===== config.mk =====
export PLATFORM = ihp-sg13g2
export DESIGN_NAME = tnn_neuron_seq
export DESIGN_NICKNAME = d
export VERILOG_FILES = /design/src/rtl/tnn_pkg.sv /design/src/rtl/tnn_term.sv /design/src/rtl/tnn_neuron_seq.sv
export SDC_FILE = /design/constraint.sdc
export NUM_CORES = 1
export LEC_CHECK = 0
export BUFFER_PORTS_ARGS = -buffer_cell sg13g2_buf_2
export CAP_MARGIN = 10
export CORE_MARGIN = 25
export CORE_UTILIZATION = 60
export DETAILED_ROUTE_END_ITERATION = 6
export PLACE_DENSITY_LB_ADDON = 0.3
export SLEW_MARGIN = 20
export SYNTH_ARGS = -nofsm -noshare
export SYNTH_HDL_FRONTEND = slang
export SYNTH_SLANG_ARGS = --single-unit

===== constraint.sdc =====
create_clock -name clk -period 4.1 [get_ports clk]
set_clock_uncertainty 0.1 [all_clocks]
set_input_delay 0.205 -clock clk [delete_from_list [all_inputs] [get_ports clk]]
set_output_delay 0.205 -clock clk [all_outputs]
set_load 0.005 [all_outputs]

===== src/rtl/tnn_pkg.sv =====
// Shared types for the ternary neuron: weight encoding, FSM states and the
// accumulator width rule.
package tnn_pkg;

   typedef enum logic [1:0] {
      WT_ZERO = 2'b00,
      WT_POS  = 2'b01,
      WT_RSV  = 2'b10,
      WT_NEG  = 2'b11
   } wt_e;

   typedef enum logic [1:0] {
      S_IDLE  = 2'b00,
      S_ACCUM = 2'b01,
      S_HOLD  = 2'b10
   } state_e;

   // Signed accumulator width: one sign bit plus headroom for n_in unsigned operands.
   function automatic int unsigned tnn_aw(input int unsigned w, input int unsigned n_in);
      return w + $clog2(n_in) + 1;
   endfunction

endpackage


===== src/rtl/tnn_term.sv =====
// Ternary multiply of one unsigned operand by a {+1,0,-1} weight.
// TNN_APPROX_EN zeroes APPROX_LSB operand LSBs before the multiply.
module tnn_term
   import tnn_pkg::*;
#(
   parameter int unsigned W          = 3,
   parameter int unsigned AW         = 6,
   parameter int unsigned APPROX_LSB = 1
) (
   input  logic [W-1:0]         data,
   input  logic [1:0]           wt,
   output logic signed [AW-1:0] term_c
);

`ifdef TNN_APPROX_EN
   localparam bit APPROX_ON = 1'b1;
`else
   localparam bit APPROX_ON = 1'b0;
`endif

   localparam int unsigned TRUNC_LSB = APPROX_ON ? APPROX_LSB : 0;
   localparam logic [W-1:0] OP_MASK  = ~((W'(1) << TRUNC_LSB) - W'(1));

   logic [W-1:0]         op;
   logic signed [AW-1:0] mag;

   assign op  = data & OP_MASK;
   assign mag = signed'(AW'(op));

   // Reserved weight code behaves as zero.
   always_comb begin
      term_c = '0;
      case (wt)
         WT_POS:  term_c = mag;
         WT_NEG:  term_c = -mag;
         default: term_c = '0;
      endcase
   end

endmodule


===== src/rtl/tnn_neuron_seq.sv =====
// Sequential ternary neuron: accumulates weighted operand beats of one sample
// and emits a registered threshold decision. Build option: TNN_APPROX_EN.
module tnn_neuron_seq
   import tnn_pkg::*;
#(
   parameter int unsigned W          = 3,
   parameter int unsigned N_IN       = 3,
   parameter int unsigned APPROX_LSB = 1,
   localparam int unsigned AW        = tnn_aw(W, N_IN)
) (
   input  logic          clk,
   input  logic          rst_n,
   input  logic          in_valid,
   output logic          in_ready,
   input  logic [W-1:0]  in_data,
   input  logic [1:0]    in_wt,
   input  logic          in_last,
   input  logic [AW-1:0] in_thr,
   output logic          out_valid,
   input  logic          out_ready,
   output logic          out_bit,
   output logic          out_err
);

   localparam int unsigned CW = $clog2(N_IN + 1);

   state_e               state, state_d;
   logic signed [AW-1:0] acc, acc_d;
   logic signed [AW-1:0] thr, thr_d;
   logic [CW-1:0]        cnt, cnt_d;
   logic                 err, err_d;
   logic                 out_valid_d, out_bit_d, out_err_d;
   logic signed [AW-1:0] term_c;
   logic                 beat, out_hs, first_beat;

   tnn_term #(
      .W          (W),
      .AW         (AW),
      .APPROX_LSB (APPROX_LSB)
   ) u_term (
      .data   (in_data),
      .wt     (in_wt),
      .term_c (term_c)
   );

   assign in_ready   = !out_valid || out_ready;
   assign beat       = in_valid && in_ready;
   assign out_hs     = out_valid && out_ready;
   // A beat outside ACCUM always opens a new sample, including one that
   // coincides with the result handshake in HOLD.
   assign first_beat = (state != S_ACCUM);

   always_ff @(posedge clk or negedge rst_n) begin
      if (!rst_n) begin
         state     <= S_IDLE;
         acc       <= '0;
         thr       <= '0;
         cnt       <= '0;
         err       <= 1'b0;
         out_valid <= 1'b0;
         out_bit   <= 1'b0;
         out_err   <= 1'b0;
      end else begin
         state     <= state_d;
         acc       <= acc_d;
         thr       <= thr_d;
         cnt       <= cnt_d;
         err       <= err_d;
         out_valid <= out_valid_d;
         out_bit   <= out_bit_d;
         out_err   <= out_err_d;
      end
   end

   always_comb begin
      state_d     = state;
      acc_d       = acc;
      thr_d       = thr;
      cnt_d       = cnt;
      err_d       = err;
      out_valid_d = out_valid;
      out_bit_d   = out_bit;
      out_err_d   = out_err;

      if (out_hs) begin
         out_valid_d = 1'b0;
         state_d     = S_IDLE;
      end

      if (beat) begin
         if (first_beat) begin
            acc_d = term_c;
            thr_d = signed'(in_thr);
            cnt_d = CW'(1);
            err_d = 1'b0;
         end else if (cnt < CW'(N_IN)) begin
            acc_d = acc + term_c;
            cnt_d = cnt + CW'(1);
         end else begin
            err_d = 1'b1;
         end

         if (in_last) begin
            state_d     = S_HOLD;
            out_valid_d = 1'b1;
            out_bit_d   = (acc_d >= thr_d);
            out_err_d   = err_d;
         end else begin
            state_d = S_ACCUM;
         end
      end
   end

endmodule


[Word-level counts from Yosys, hierarchy flattened]
Index checks and enable logic that the tools add are counted.
Word-level totals
  flip-flop bits (word level): 20
  latch bits: 0
  bits in writable memories: 0
  bits in read-only memories: 0
  output and inout bits: 4
  memories: 0
Cells by class
  $add $sub $neg: 3
  multipliers: 0
  div/mod/pow operators: 0
  magnitude comparators: 2
  equal/unequal tests: 3
  shifts and indexed selects: 0
  muxes and demuxes: 16
  bitwise logic cells: 0
  reductions and logical operators: 8
Operators with widths (count)
  $mux 6: 5
  $pmux 6 s2: 1
  $mux 2: 5
  $add 6x6->6: 1
  $ge 6x6->1: 1
  $neg 3->6: 1
  $mux 1: 5
  $reduce_and 2->1: 2
  $reduce_bool 2->1: 2
  $add 2x1->2 const B: 1
  $eq 2x1->1 const B: 1
  $eq 2x2->1 const B: 1
  $logic_and 1x1->1: 2
  $lt 2x2->1 const B: 1
  $ne 2x1->1 const B: 1
  $logic_not 1->1: 1
  $logic_or 1x1->1: 1

[Depth between registers and ports, before layout]
Gate-level depths: netlist of the first run.
  word-level depth: 7
  depth in mapped cells: 10
  mapped depth without buffers: 9

[By module]
A second synthesis of the first run with hierarchy kept.
Second synthesis, totals
  cell total of the unflattened synthesis: 199
  area, all modules: 2804.9 um2
By module, submodules not included
  tnn_neuron_seq: times used 1, cells an instance 187, area an instance 2694.3 um2, seq. area each 979.8 um2
  tnn_term: times used 1, cells an instance 12, area an instance 110.7 um2, seq. area each 0.0 um2

[Worst setup path before layout of the first run]
OpenSTA, ideal clock, no wires.
  path type: input port to flip-flop
  start: in in_data[1]
  end: reg out_bit
  data arrival time: 1.466 ns
  required time: 3.877 ns
  path slack: 2.411 ns
  stages on the path: 9
  path buffers: 0
  cell sequence: nand2b_1 -> a221oi_1 -> nor3_2 -> nor4_1 -> mux2_1 -> a221oi_1 -> a221oi_1 -> nor2_1 -> a21oi_2
On the way
  cells in the longest elaborated chain, start to end: 7
Ends and longest elaborated chain
  start, declared: line tnn_neuron_seq.sv:15  | input logic [W-1:0] in_data,
  $neg 3->6: line tnn_term.sv:35  | WT_NEG: term_c = -mag;
  $pmux 6 s2 *: line tnn_term.sv:33  | case (wt)
  $add 6x6->6: line tnn_neuron_seq.sv:97  | acc_d = acc + term_c;
  $mux 6: line tnn_neuron_seq.sv:96  | end else if (cnt < CW'(N_IN)) begin
  $mux 6 *: line tnn_neuron_seq.sv:91  | if (first_beat) begin
  $mux 6 *: line tnn_neuron_seq.sv:90  | if (beat) begin
  $ge 6x6->1 *: line tnn_neuron_seq.sv:106  | out_bit_d = (acc_d >= thr_d);
  end signal, assigned: line tnn_neuron_seq.sv:70  | out_bit <= out_bit_d;
  end, declared: line tnn_neuron_seq.sv:21  | output logic out_bit,
Mark *: on every way between the ends. The rest lies on a longest branch, timed or not. The select of a mux whose other input is x is not followed.
A chain may end at the register's enable or synchronous reset.

[Worst setup path in the final report of the first run]
  start: reg acc[1]
  end: reg out_bit
On the way
  cells in the longest elaborated chain, start to end: 5
Ends and longest elaborated chain
  start, declared: line tnn_neuron_seq.sv:28  | logic signed [AW-1:0] acc, acc_d;
  start signal, assigned: line tnn_neuron_seq.sv:56  | acc <= '0;
  start signal, assigned: line tnn_neuron_seq.sv:65  | acc <= acc_d;
  $add 6x6->6: line tnn_neuron_seq.sv:97
  $mux 6 *: line tnn_neuron_seq.sv:96
  $mux 6 *: line tnn_neuron_seq.sv:91
  $mux 6 *: line tnn_neuron_seq.sv:90
  $ge 6x6->1 *: line tnn_neuron_seq.sv:106
Marks and branches as above.

==> results of run 1 <==
-- Yosys cell counts, drive strengths merged --
master	n	area, um^2
dfrbpq	20	980
buf	6	58.1
nand3b	1	12.7
a21o	2	25.4
nand4	2	21.8
and4	1	14.5
inv	14	76.2
nor2	16	116
and2	7	63.5
nand3	8	72.6
o21ai	29	263
and3	3	38.1
nand2	22	163
nor4	4	54.4
mux2	15	274
nor2b	3	27.2
xnor2	3	43.5
a22oi	8	86.8
or4	1	16.3
a21oi	16	151
or2	3	27.2
nand2b	3	27.2
a221oi	5	72.6
nor3	8	79.8
-- where the power goes --
part           total [uW]  internal [uW]  switching, uW
Sequential            340            315           24.9
Clock                62.7           24.2           38.4
Combinational         173           72.1            101
Total                 575            411            164
-- worst paths after layout --
check / from / end / slack, ns / cells after the start
max: acc[1] / out_bit / 2.15 / 9
min: in_thr[2] / thr[2] / 0.09 / 3
max reg2reg: acc[1] / out_bit / 2.15 / 9
min reg2reg: out_err / out_err / 0.19 / 2
max in group asynchronous: rst_n / acc[0] / 3.47 / 2
min in group asynchronous: rst_n / err / 0.13 / 1
-- final cells by class --
| class | count | area, um^2 |
|---|---|---|
| multi-input combinational | 160 | 1650 |
| fill | 219 | 1320 |
| sequential | 20 | 980 |
| timing repair buffer | 29 | 245 |
| inverter | 14 | 76.2 |
| clock buffer | 5 | 45.4 |
-- cell families (layout without fill, tap and decap cells) --
logic type	count (synthesis)	in the layout	synth area share
simple gates	82	82	0.266
compound gates	60	60	0.216
flops	20	20	0.354
buf+inv	20	48	0.0486
mux	15	15	0.0991
xor+xnor	3	3	0.0157
-- critical path, stage by stage (launching register included) --
cell and delay [ns]:
sg13g2_dfrbpq_1 0.23, sg13g2_inv_1 0.11, sg13g2_a221oi_1 0.32, sg13g2_nor3_2 0.14, sg13g2_nor4_1 0.21, sg13g2_mux2_1 0.21
sg13g2_a221oi_1 0.24, sg13g2_a221oi_1 0.14, sg13g2_nor2_1 0.10, sg13g2_a21oi_2 0.04
-- stage by stage --
step | area (um^2) | utilization | setup WS [ns] | total power [uW] | hold slack (ns)
2_1_floorplan | 2770 | - | 2.41 | 460 | 0.163
3_3_place_gp | 2950 | 0.684 | 2.18 | 501 | 0.174
3_5_place_dp | 2950 | 0.684 | 2.05 | 513 | 0.185
4_1_cts | 3000 | 0.694 | 2.20 | 574 | 0.0893
5_1_grt | 3000 | 0.694 | 2.00 | 608 | 0.0869
6_report | 3000 | 0.694 | 2.15 | 575 | 0.0916
-- registers in the layout (all words and copies together), names as in the netlist --
register / flops
err: 1
out_bit: 1
state: 2
thr: 6
cnt: 2
acc: 6
out_err: 1
out_valid: 1
-- layer usage --
metal   GRT usage  vias to the layer above  wire length (um)
Metal1          -                      787                 -
Metal2      0.159                      712              2970
Metal3     0.0830                       87              2300
Metal4    0.00403                        0               408
Metal5          0                        -                 0
==> results.sh, run 1 <==
export IMPL_status="finished clean"
export IMPL_finalSetupTns_ns=0
export IMPL_fanout_violations=0
export IMPL_post_cts_setup_buffer_count=0
export IMPL_numClockSinks=20
export IMPL_layoutNonFillerInstCount=228
export IMPL_drc_violation_count_after_routing=0
export IMPL_first_pass_iters=4
export IMPL_postSynthAreaPerCell_um2=13.8
export IMPL_track_usage=0.0592
export IMPL_htreeDepth=2
export IMPL_route_vias_total=1586
export IMPL_crit_path_class="reg2reg"
export IMPL_cts_reportedPaths_clkPinSlew_ns=0.05
export IMPL_syn_cell_area_um2=2770
export IMPL_inserted_clock_buffers=5
export IMPL_worstSetupEndpointType="flip-flop"
export IMPL_route_final_wire_length_mm=5.68
export IMPL_wl_per_cell_um=24.9
export IMPL_dieWidth_um=118
export IMPL_area_growth_pct=8.40
export IMPL_ir_worst_vdd_mv=1.36
export IMPL_start_kind="flip-flop"
export IMPL_ios=20
export IMPL_clock_latency_ns=0.19
export IMPL_grt_first_pass_wirelength_mm=9.46
export IMPL_fmax_mhz=512
export IMPL_antenna_cells=0
export IMPL_synthesis_yosys_warnings=1
export IMPL_maxCapViolCount=0
export IMPL_synth_nets=216
export IMPL_std_cell_rows=17
export IMPL_core_area_um2=4320
export IMPL_ys_seq_elements=20
export IMPL_hpwl_after_dpl_mm=4.63
export IMPL_critPathMaxFanout=5
export IMPL_power_density_nw_per_um2=192
export IMPL_tapcell_inserted=0
export IMPL_setup_repair_after_global_routing_missed_its_margin="false"
export IMPL_port_buffers=19
export IMPL_drv_slew=0
export IMPL_worstPathRequired_ns=4.07
export IMPL_floorplan_die_height_um=118
export IMPL_final_min_period_over_clock_period=0.476
export IMPL_avgViaCountPerCell=6.96
export IMPL_layout_commonest_cell="sg13g2_o21ai_1"
export IMPL_first_global_vias=1556
export IMPL_hp_class="in2reg"
export IMPL_netlist_cell_type_count=30
export IMPL_dr_first_iter_drc_count=266
export IMPL_syn_inst=200
export IMPL_grt_overflow=0
export IMPL_grt_start_max_net_pins=9
export IMPL_finalHoldViolations=0
export IMPL_cts_path_max_buffers=2
export IMPL_worstMarginPinSlew_ns=0.449
export IMPL_floorplan_die_area_um2=13900
export IMPL_clock_tree_from_tritoncts="built"
export IMPL_finalWorstPathRequiredPeriod_ns=1.95
export IMPL_power_static_leakage_uw=0.0964
export IMPL_slew_limit_headroom=0.821
export IMPL_setup_viol=0
export IMPL_post_route_cells_drive_above_1_share=0.132
export IMPL_cts_root_buf="sg13g2_buf_2"
export IMPL_ctsResizeCount=0
export IMPL_gp_congestion=0.480
export IMPL_synth_yosys_seq_area_share=0.354
export IMPL_arrival_time_worst_endpoint_ns=1.93
export IMPL_placed_cells_incl_taps=223
export IMPL_antenna_found_initial=0
export IMPL_final_antenna_net_count=0
export IMPL_cts_hold_buffers_added=0
export IMPL_net_count_final=246
export IMPL_starting_utilization_of_the_core_area=0.640
export IMPL_most_common_layout_cells="sg13g2_o21ai_1 (29), sg13g2_buf_2 (24), sg13g2_nand2_1 (21), sg13g2_dfrbpq_1 (20), sg13g2_nor2_1 (16)"
Note: power is estimated with default switching activity, not from simulation.
==> inputs of run 2 (changes only) <==
Settings changed: ABC_AREA from default to 1, CORE_UTILIZATION 60 to 52.
Clock period 4.1 ns to 1.7 ns, I/O delays scaled along.
==> run 2 against run 1 <==
Against the previous run: utilization is 5.5 points lower; non-clock buffer count is 5 higher; clock power is 150% higher; die area is 0.60% lower; via count is 21% lower; total power is 140% higher; largest cell class unchanged; register-to-register slack worse by 2.0 ns.
==> results.sh, run 2 <==
export IMPL_status="finished clean"
export IMPL_worstPathRequired_ns=1.68
export IMPL_track_usage=0.0469
export IMPL_power_density_nw_per_um2=498
export IMPL_post_synth_main_area_contributors="sg13g2_dfrbpq_1 (41%), sg13g2_nand2_1 (15%), sg13g2_a21oi_1 (6.1%)"
export IMPL_maxCapViolCount=0
export IMPL_power_static_leakage_uw=0.112
export IMPL_port_buffers=19
export IMPL_dieWidth_um=118
export IMPL_ys_seq_elements=20
export IMPL_most_common_layout_cells="sg13g2_nand2_1 (49), sg13g2_buf_2 (24), sg13g2_inv_1 (21), sg13g2_dfrbpq_1 (20), sg13g2_a21oi_1 (16)"
export IMPL_netlist_top_cells_count="sg13g2_nand2_1 (49), sg13g2_inv_1 (21), sg13g2_dfrbpq_1 (20)"
export IMPL_crit_path_class="reg2reg"
export IMPL_synth_top_area_share=0.413
export IMPL_first_pass_iters=4
export IMPL_slew_limit_headroom=0.903
export IMPL_synth_flop_cell="sg13g2_dfrbpq_1"
export IMPL_antenna_cells=0
export IMPL_post_cts_setup_buffer_count=0
export IMPL_layout_commonest_cell="sg13g2_nand2_1"
export IMPL_pwr_share_comb=0.278
export IMPL_fanout_violations=0
export IMPL_worstMarginPinSlew_ns=0.242
export IMPL_inserted_clock_buffers=5
export IMPL_drc_violation_count_after_routing=0
export IMPL_grt_overflow=0
export IMPL_ir_worst_vdd_mv=3.58
export IMPL_synth_nets=201
export IMPL_avgViaCountPerCell=5.68
export IMPL_hpwl_after_dpl_mm=3.54
export IMPL_route_vias_total=1255
export IMPL_finalWorstPathRequiredPeriod_ns=1.52
export IMPL_tapcell_inserted=0
export IMPL_std_cell_rows=17
export IMPL_syn_inst=185
export IMPL_floorplan_die_area_um2=13800
export IMPL_yosys_cell_count_top_type="sg13g2_nand2_1"
export IMPL_largestRegisters="acc x6, thr x6"
export IMPL_dp_worst_setup_slack_ns=0.232
export IMPL_numClockSinks=20
export IMPL_ios=20
export IMPL_first_global_vias=1281
export IMPL_arrival_time_worst_endpoint_ns=1.49
export IMPL_totalPowerFinal_uw=1360
export IMPL_route_final_wire_length_mm=4.40
export IMPL_antenna_found_initial=0
export IMPL_syn_cell_area_um2=2370
export IMPL_cp_common_cell="sg13g2_nand2_1"
export IMPL_synth_yosys_seq_area_share=0.413
export IMPL_gp_congestion=0.490
export IMPL_synthesis_yosys_warnings=1
export IMPL_postSynthAreaPerCell_um2=12.8
export IMPL_internal_power_uw=1000
export IMPL_critical_path_cell_list="nand2_1 > nor2_2 > nand3b_1 > xnor2_1 > nand2_1 > nand2_1 > nand2_1 > a21oi_1 > nand2_1 > nand2_1 > nand2_1 > nand2_1 > nand2_1 > nand2_1 > nand2_1"
export IMPL_slowest_stage="sg13g2_dfrbpq_1"
export IMPL_final_antenna_net_count=0
export IMPL_dr_first_iter_drc_count=103
export IMPL_clkPwrFrac=0.114
export IMPL_finalSetupTns_ns=0
export IMPL_multiInputGateArea_um2=1230
export IMPL_floorplan_die_height_um=118
export IMPL_cts_path_max_buffers=2
export IMPL_clock_tree_from_tritoncts="built"
export IMPL_p_sw_frac=0.267
export IMPL_grt_first_pass_wirelength_mm=7.31
export IMPL_synthDominantAreaCellType="sg13g2_dfrbpq_1"
export IMPL_clock_latency_ns=0.19
export IMPL_regArea_um2=980
export IMPL_fillers=226
export IMPL_area_growth_pct=15.5
export IMPL_htreeDepth=2
export IMPL_finalHoldViolations=0
export IMPL_fmax_mhz=660
export IMPL_post_route_worst_setup_slack_ns=0.184
export IMPL_start_kind="flip-flop"
export IMPL_p_switching_uw=364
export IMPL_cts_root_buf="sg13g2_buf_2"
export IMPL_net_count_final=239
export IMPL_starting_utilization_of_the_core_area=0.553
export IMPL_core_area_um2=4290
export IMPL_wl_per_cell_um=19.9
export IMPL_setup_repair_after_global_routing_missed_its_margin="false"
export IMPL_final_min_period_over_clock_period=0.892
export IMPL_netlist_cell_type_count=21
export IMPL_grt_start_max_net_pins=9
export IMPL_setup_viol=0
export IMPL_worstSetupEndpointType="flip-flop"
export IMPL_cts_reportedPaths_clkPinSlew_ns=0.06
export IMPL_seq_power_share=0.608
export IMPL_critPathMaxFanout=5
export IMPL_critPathMaxStageDelay_ns=0.23
export IMPL_hp_class="in2reg"
export IMPL_drv_slew=0
export IMPL_post_route_cells_drive_above_1_share=0.186
==> run 2: final timing paths <==
check                         start  cells past startpoint      end  slack [ns]
setup / recovery             cnt[0]                     15  out_bit        0.18
hold / removal             in_valid                      3   acc[2]        0.05
setup reg to reg             cnt[0]                     15  out_bit        0.18
hold reg to reg             out_err                      2  out_err        0.19
max in group asynchronous     rst_n                      3   thr[0]        0.82
min in group asynchronous     rst_n                      2   thr[5]        0.37
==> run 2: worst max-delay path: cells and delay by family (launching register included) <==
family | cells | cell delay [ns]
compound gates | 1 | 0.09
xor+xnor | 1 | 0.11
flops | 1 | 0.23
simple gates | 13 | 0.88
==> run 2: cell families after synthesis <==
kind of cell              share of synthesized area
and+or+nand+nor                               0.351
AOI/OAI and AO/OA                             0.135
buffers and inverters                        0.0666
DFF                                           0.413
xor gates and xnor gates                     0.0184
muxes                                        0.0153
==> run 2: layer usage <==
metal | global-route usage | up-vias | routed length, um
Metal5 | 0 | - | 0
Metal4 | 0.00135 | 0 | 132
Metal3 | 0.0679 | 25 | 1780
Metal2 | 0.125 | 549 | 2490
Metal1 | - | 681 | -
==> run 2: metrics by stage <==
step | hold slack [ns] | area (um^2) | std cells | utilization
3_5_place_dp | 0.171 | 2580 | 209 | 0.602
3_3_place_gp | 0.165 | 2580 | 209 | 0.602
6_report | 0.0475 | 2740 | 221 | 0.639
4_1_cts | 0.000267 | 2720 | 220 | 0.635
2_1_floorplan | 0.0820 | 2370 | 185 | -
5_1_grt | 0.0304 | 2740 | 221 | 0.639
==> run 2: timing repair <==
item                      in CTS  in global routing
resized for setup              0                  0
hold buffers                   6                  1
hold endpoints to repair       6                  4
==> run 2: power groups by stage <==
| stage | clock (uW) | combinational, uW | sequential, uW |
|---|---|---|---|
| after floorplan | 0 | 266 | 828 |
| after global placement | 0 | 352 | 836 |
| after detailed placement | 0 | 370 | 839 |
| after CTS | 160 | 380 | 829 |
| after global routing | 182 | 435 | 836 |
| final | 155 | 380 | 829 |
==> run 2: cell type report <==
| type | count | area share |
|---|---|---|
| multi-input combinational | 138 | 0.450 |
| timing repair buffer | 34 | 0.126 |
| clock buffer | 5 | 0.0166 |
| inverter | 24 | 0.0497 |
| sequential | 20 | 0.358 |
==> inputs of run 3 (changes only) <==
Settings changed: SYNTH_HIERARCHICAL from default to 1.
==> run 3 against run 2 <==
Against the previous run: register-to-register slack about the same; sequential share of layout area decreased by 1.4 points; first-iteration DRC count is 49% lower; synthesized cell count is 3.2% higher; critical endpoint unchanged; total power is 2.6% higher; cell count is 2.7% higher; combinational power rose by 8.9%.
==> results.sh, run 3 <==
export IMPL_ios=20
export IMPL_slowest_stage="sg13g2_dfrbpq_1"
export IMPL_power_density_nw_per_um2=491
export IMPL_clock_latency_ns=0.19
export IMPL_first_pass_iters=4
export IMPL_fillers=247
export IMPL_std_cell_rows=17
export IMPL_hpwl_after_dpl_mm=3.48
export IMPL_synth_comb_area_leader="simple AND/OR/NAND/NOR gates"
export IMPL_final_antenna_net_count=0
export IMPL_clock_tree_from_tritoncts="built"
export IMPL_arrival_time_worst_endpoint_ns=1.49
export IMPL_final_min_period_over_clock_period=0.890
export IMPL_numClockSinks=20
export IMPL_yosys_cell_count_top_type="sg13g2_nand2_1"
export IMPL_gp_congestion=0.502
export IMPL_synth_top_area_share=0.392
export IMPL_reg2reg_setup_slack_ns=0.19
export IMPL_fanout_violations=0
export IMPL_worstSetupEndpointType="flip-flop"
export IMPL_critical_path_cell_list="inv_2 > nand2_2 > buf_1 > a22oi_1 > nand2_1 > nand2b_1 > nand2_1 > nand2_1 > nand2_1 > nand2_1 > nand2_1 > nand2_2 > nand3b_1 > nand2_2 > nand2_2 > nand2_2"
export IMPL_drc_violation_count_after_routing=0
export IMPL_route_vias_total=1238
export IMPL_cp_common_cell="sg13g2_nand2_1"
export IMPL_r2r_worst_path_cells=16
export IMPL_grt_overflow=0
export IMPL_synth_mux_area_fraction=0.0153
export IMPL_cts_reportedPaths_clkPinSlew_ns=0.06
export IMPL_slew_limit_headroom=0.890
export IMPL_wl_per_cell_um=18.9
export IMPL_port_buffers=19
export IMPL_multiInputGateArea_um2=1310
export IMPL_net_count_final=245
export IMPL_synth_nets=207
export IMPL_starting_utilization_of_the_core_area=0.566
export IMPL_cell_depth_of_the_worst_hold_path=3
export IMPL_grt_first_pass_wirelength_mm=7.22
export IMPL_route_final_wire_length_mm=4.29
export IMPL_post_synth_and_or_nand_nor_area_fraction=0.344
export IMPL_worstPathRequired_ns=1.68
export IMPL_non_filler_cell_area_final_um2=2850
export IMPL_synthesis_yosys_warnings=4
export IMPL_post_dp_cell_area_um2=2670
export IMPL_finalHoldViolations=0
export IMPL_netlist_cell_type_count=28
export IMPL_setup_repair_after_global_routing_missed_its_margin="false"
export IMPL_synth_compound_area_share=0.118
export IMPL_maxCapViolCount=0
export IMPL_antenna_cells=0
export IMPL_grt_start_max_net_pins=9
export IMPL_track_usage=0.0450
export IMPL_fmax_mhz=661
export IMPL_hp_class="in2reg"
export IMPL_crit_path_class="reg2reg"
export IMPL_worstMarginPinSlew_ns=0.276
export IMPL_most_common_layout_cells="sg13g2_nand2_1 (42), sg13g2_buf_2 (24), sg13g2_inv_1 (23), sg13g2_dfrbpq_1 (20), sg13g2_nand2_2 (19)"
export IMPL_setup_viol=0
export IMPL_area_growth_pct=14.2
export IMPL_avgViaCountPerCell=5.45
export IMPL_finalWorstPathRequiredPeriod_ns=1.51
export IMPL_start_kind="flip-flop"
export IMPL_dieWidth_um=119
export IMPL_critPathMaxStageDelay_ns=0.19
export IMPL_hp_start="out_ready"
export IMPL_cts_root_buf="sg13g2_buf_2"
export IMPL_regArea_um2=980
export IMPL_status="finished clean"
export IMPL_r2r_start="state[1]"
export IMPL_post_route_cells_drive_above_1_share=0.229
export IMPL_dr_first_iter_drc_count=53
export IMPL_min_delay_worst_endpoint="out_valid"
export IMPL_synth_yosys_seq_area_share=0.392
export IMPL_critPathMaxFanout=5
export IMPL_hold_ws_ns=0.0169
export IMPL_netlist_top_cells_count="sg13g2_nand2_1 (42), sg13g2_inv_1 (23), sg13g2_dfrbpq_1 (20)"
export IMPL_synth_flop_cell="sg13g2_dfrbpq_1"
export IMPL_antenna_found_initial=0
export IMPL_ys_seq_elements=20
export IMPL_postSynthAreaPerCell_um2=13.1
export IMPL_first_global_vias=1269
export IMPL_power_static_leakage_uw=0.111
export IMPL_syn_cell_area_um2=2500
export IMPL_cts_path_max_buffers=2
export IMPL_layout_commonest_cell="sg13g2_nand2_1"
export IMPL_floorplan_die_height_um=119
export IMPL_critical_path_reg2reg_endpoint="out_bit"
export IMPL_yosys_area_share_xor_xnor=0.0465
export IMPL_syn_inst=191
export IMPL_htreeDepth=2
export IMPL_inserted_clock_buffers=5
export IMPL_finalSetupTns_ns=0
export IMPL_largestRegisters="acc x6, thr x6"
export IMPL_drv_slew=0
export IMPL_synthDominantAreaCellType="sg13g2_dfrbpq_1"
export IMPL_core_area_um2=4410
export IMPL_floorplan_die_area_um2=14200
export IMPL_ir_worst_vdd_mv=4.20
export IMPL_tapcell_inserted=0
export IMPL_post_synth_main_area_contributors="sg13g2_dfrbpq_1 (39%), sg13g2_nand2_1 (12%), sg13g2_nand2_2 (8.3%)"
## run 3: cell types whose count changed after synthesis, sizes merged, moves of 2 or more
cell / delta
nor2b: +2
nand3b: -2
a21oi: -2
nand2: +4
buf: +3
nand2b: +2
a22oi: +3
nand3: -7
xor2: +4
o21ai: -4
## run 3: power breakdown
group | total, uW | switching [uW] | internal [uW]
sequential | 829 | 51.0 | 778
combinational | 414 | 234 | 180
clock | 156 | 97.5 | 58.6
total | 1400 | 383 | 1020
## run 3: logic make-up (layout without fill, tap and decap cells)
group	Yosys count	in the layout
muxes	2	2
AOI/OAI and AO/OA	31	31
buffers and inverters	31	67
DFF	20	20
and+or+nand+nor	99	99
xor gates and xnor gates	8	8
## run 3: worst max-delay path, delay by kind of cell, from the launching register on
kind	cells	cell delay, ns
compound gates	1	0.14
buf+inv	2	0.18
simple gates	13	0.81
flops	1	0.19
## run 3: worst max path at each step
| stage | from | slack, ns | endpoint | cells after the start |
|---|---|---|---|---|
| after detailed placement | in_data[0] | 0.09 | out_bit | 18 |
| after global placement | in_data[0] | 0.14 | out_bit | 19 |
| after floorplan | in_data[0] | 0.25 | out_bit | 17 |
| final | state[1] | 0.19 | out_bit | 16 |
| after CTS | state[1] | 0.19 | out_bit | 16 |
| after global routing | state[0] | 0.07 | out_bit | 15 |
## run 3: per-stage QoR
stage          cells  utilization  total power [uW]  worst slack [ns]
3_5_place_dp     214        0.606              1240            0.0916
2_1_floorplan    191            -              1140             0.245
6_report         227        0.646              1400             0.187
5_1_grt          227        0.646              1490            0.0705
3_3_place_gp     214        0.606              1220             0.144
4_1_cts          226        0.643              1400             0.194
## run 3: layout make-up
class / instances / area share
clock buffers: 5 / 0.0159
multi-input cells: 140 / 0.458
repair buffers: 37 / 0.132
inverters: 25 / 0.0503
flip-flops and latches: 20 / 0.344
## run 3: per-layer routing
metal	up-vias	GRT usage	routed length (um)
Metal2	532	0.112	2390
Metal3	18	0.0722	1840
Metal1	688	-	-
Metal5	-	0	0
Metal4	0	0	58
## run 3: timing repair
action	in CTS	in global routing
setup buffers	0	0
hold buffers	7	1
gates resized for setup	0	0
endpoints found under the hold margin	7	4
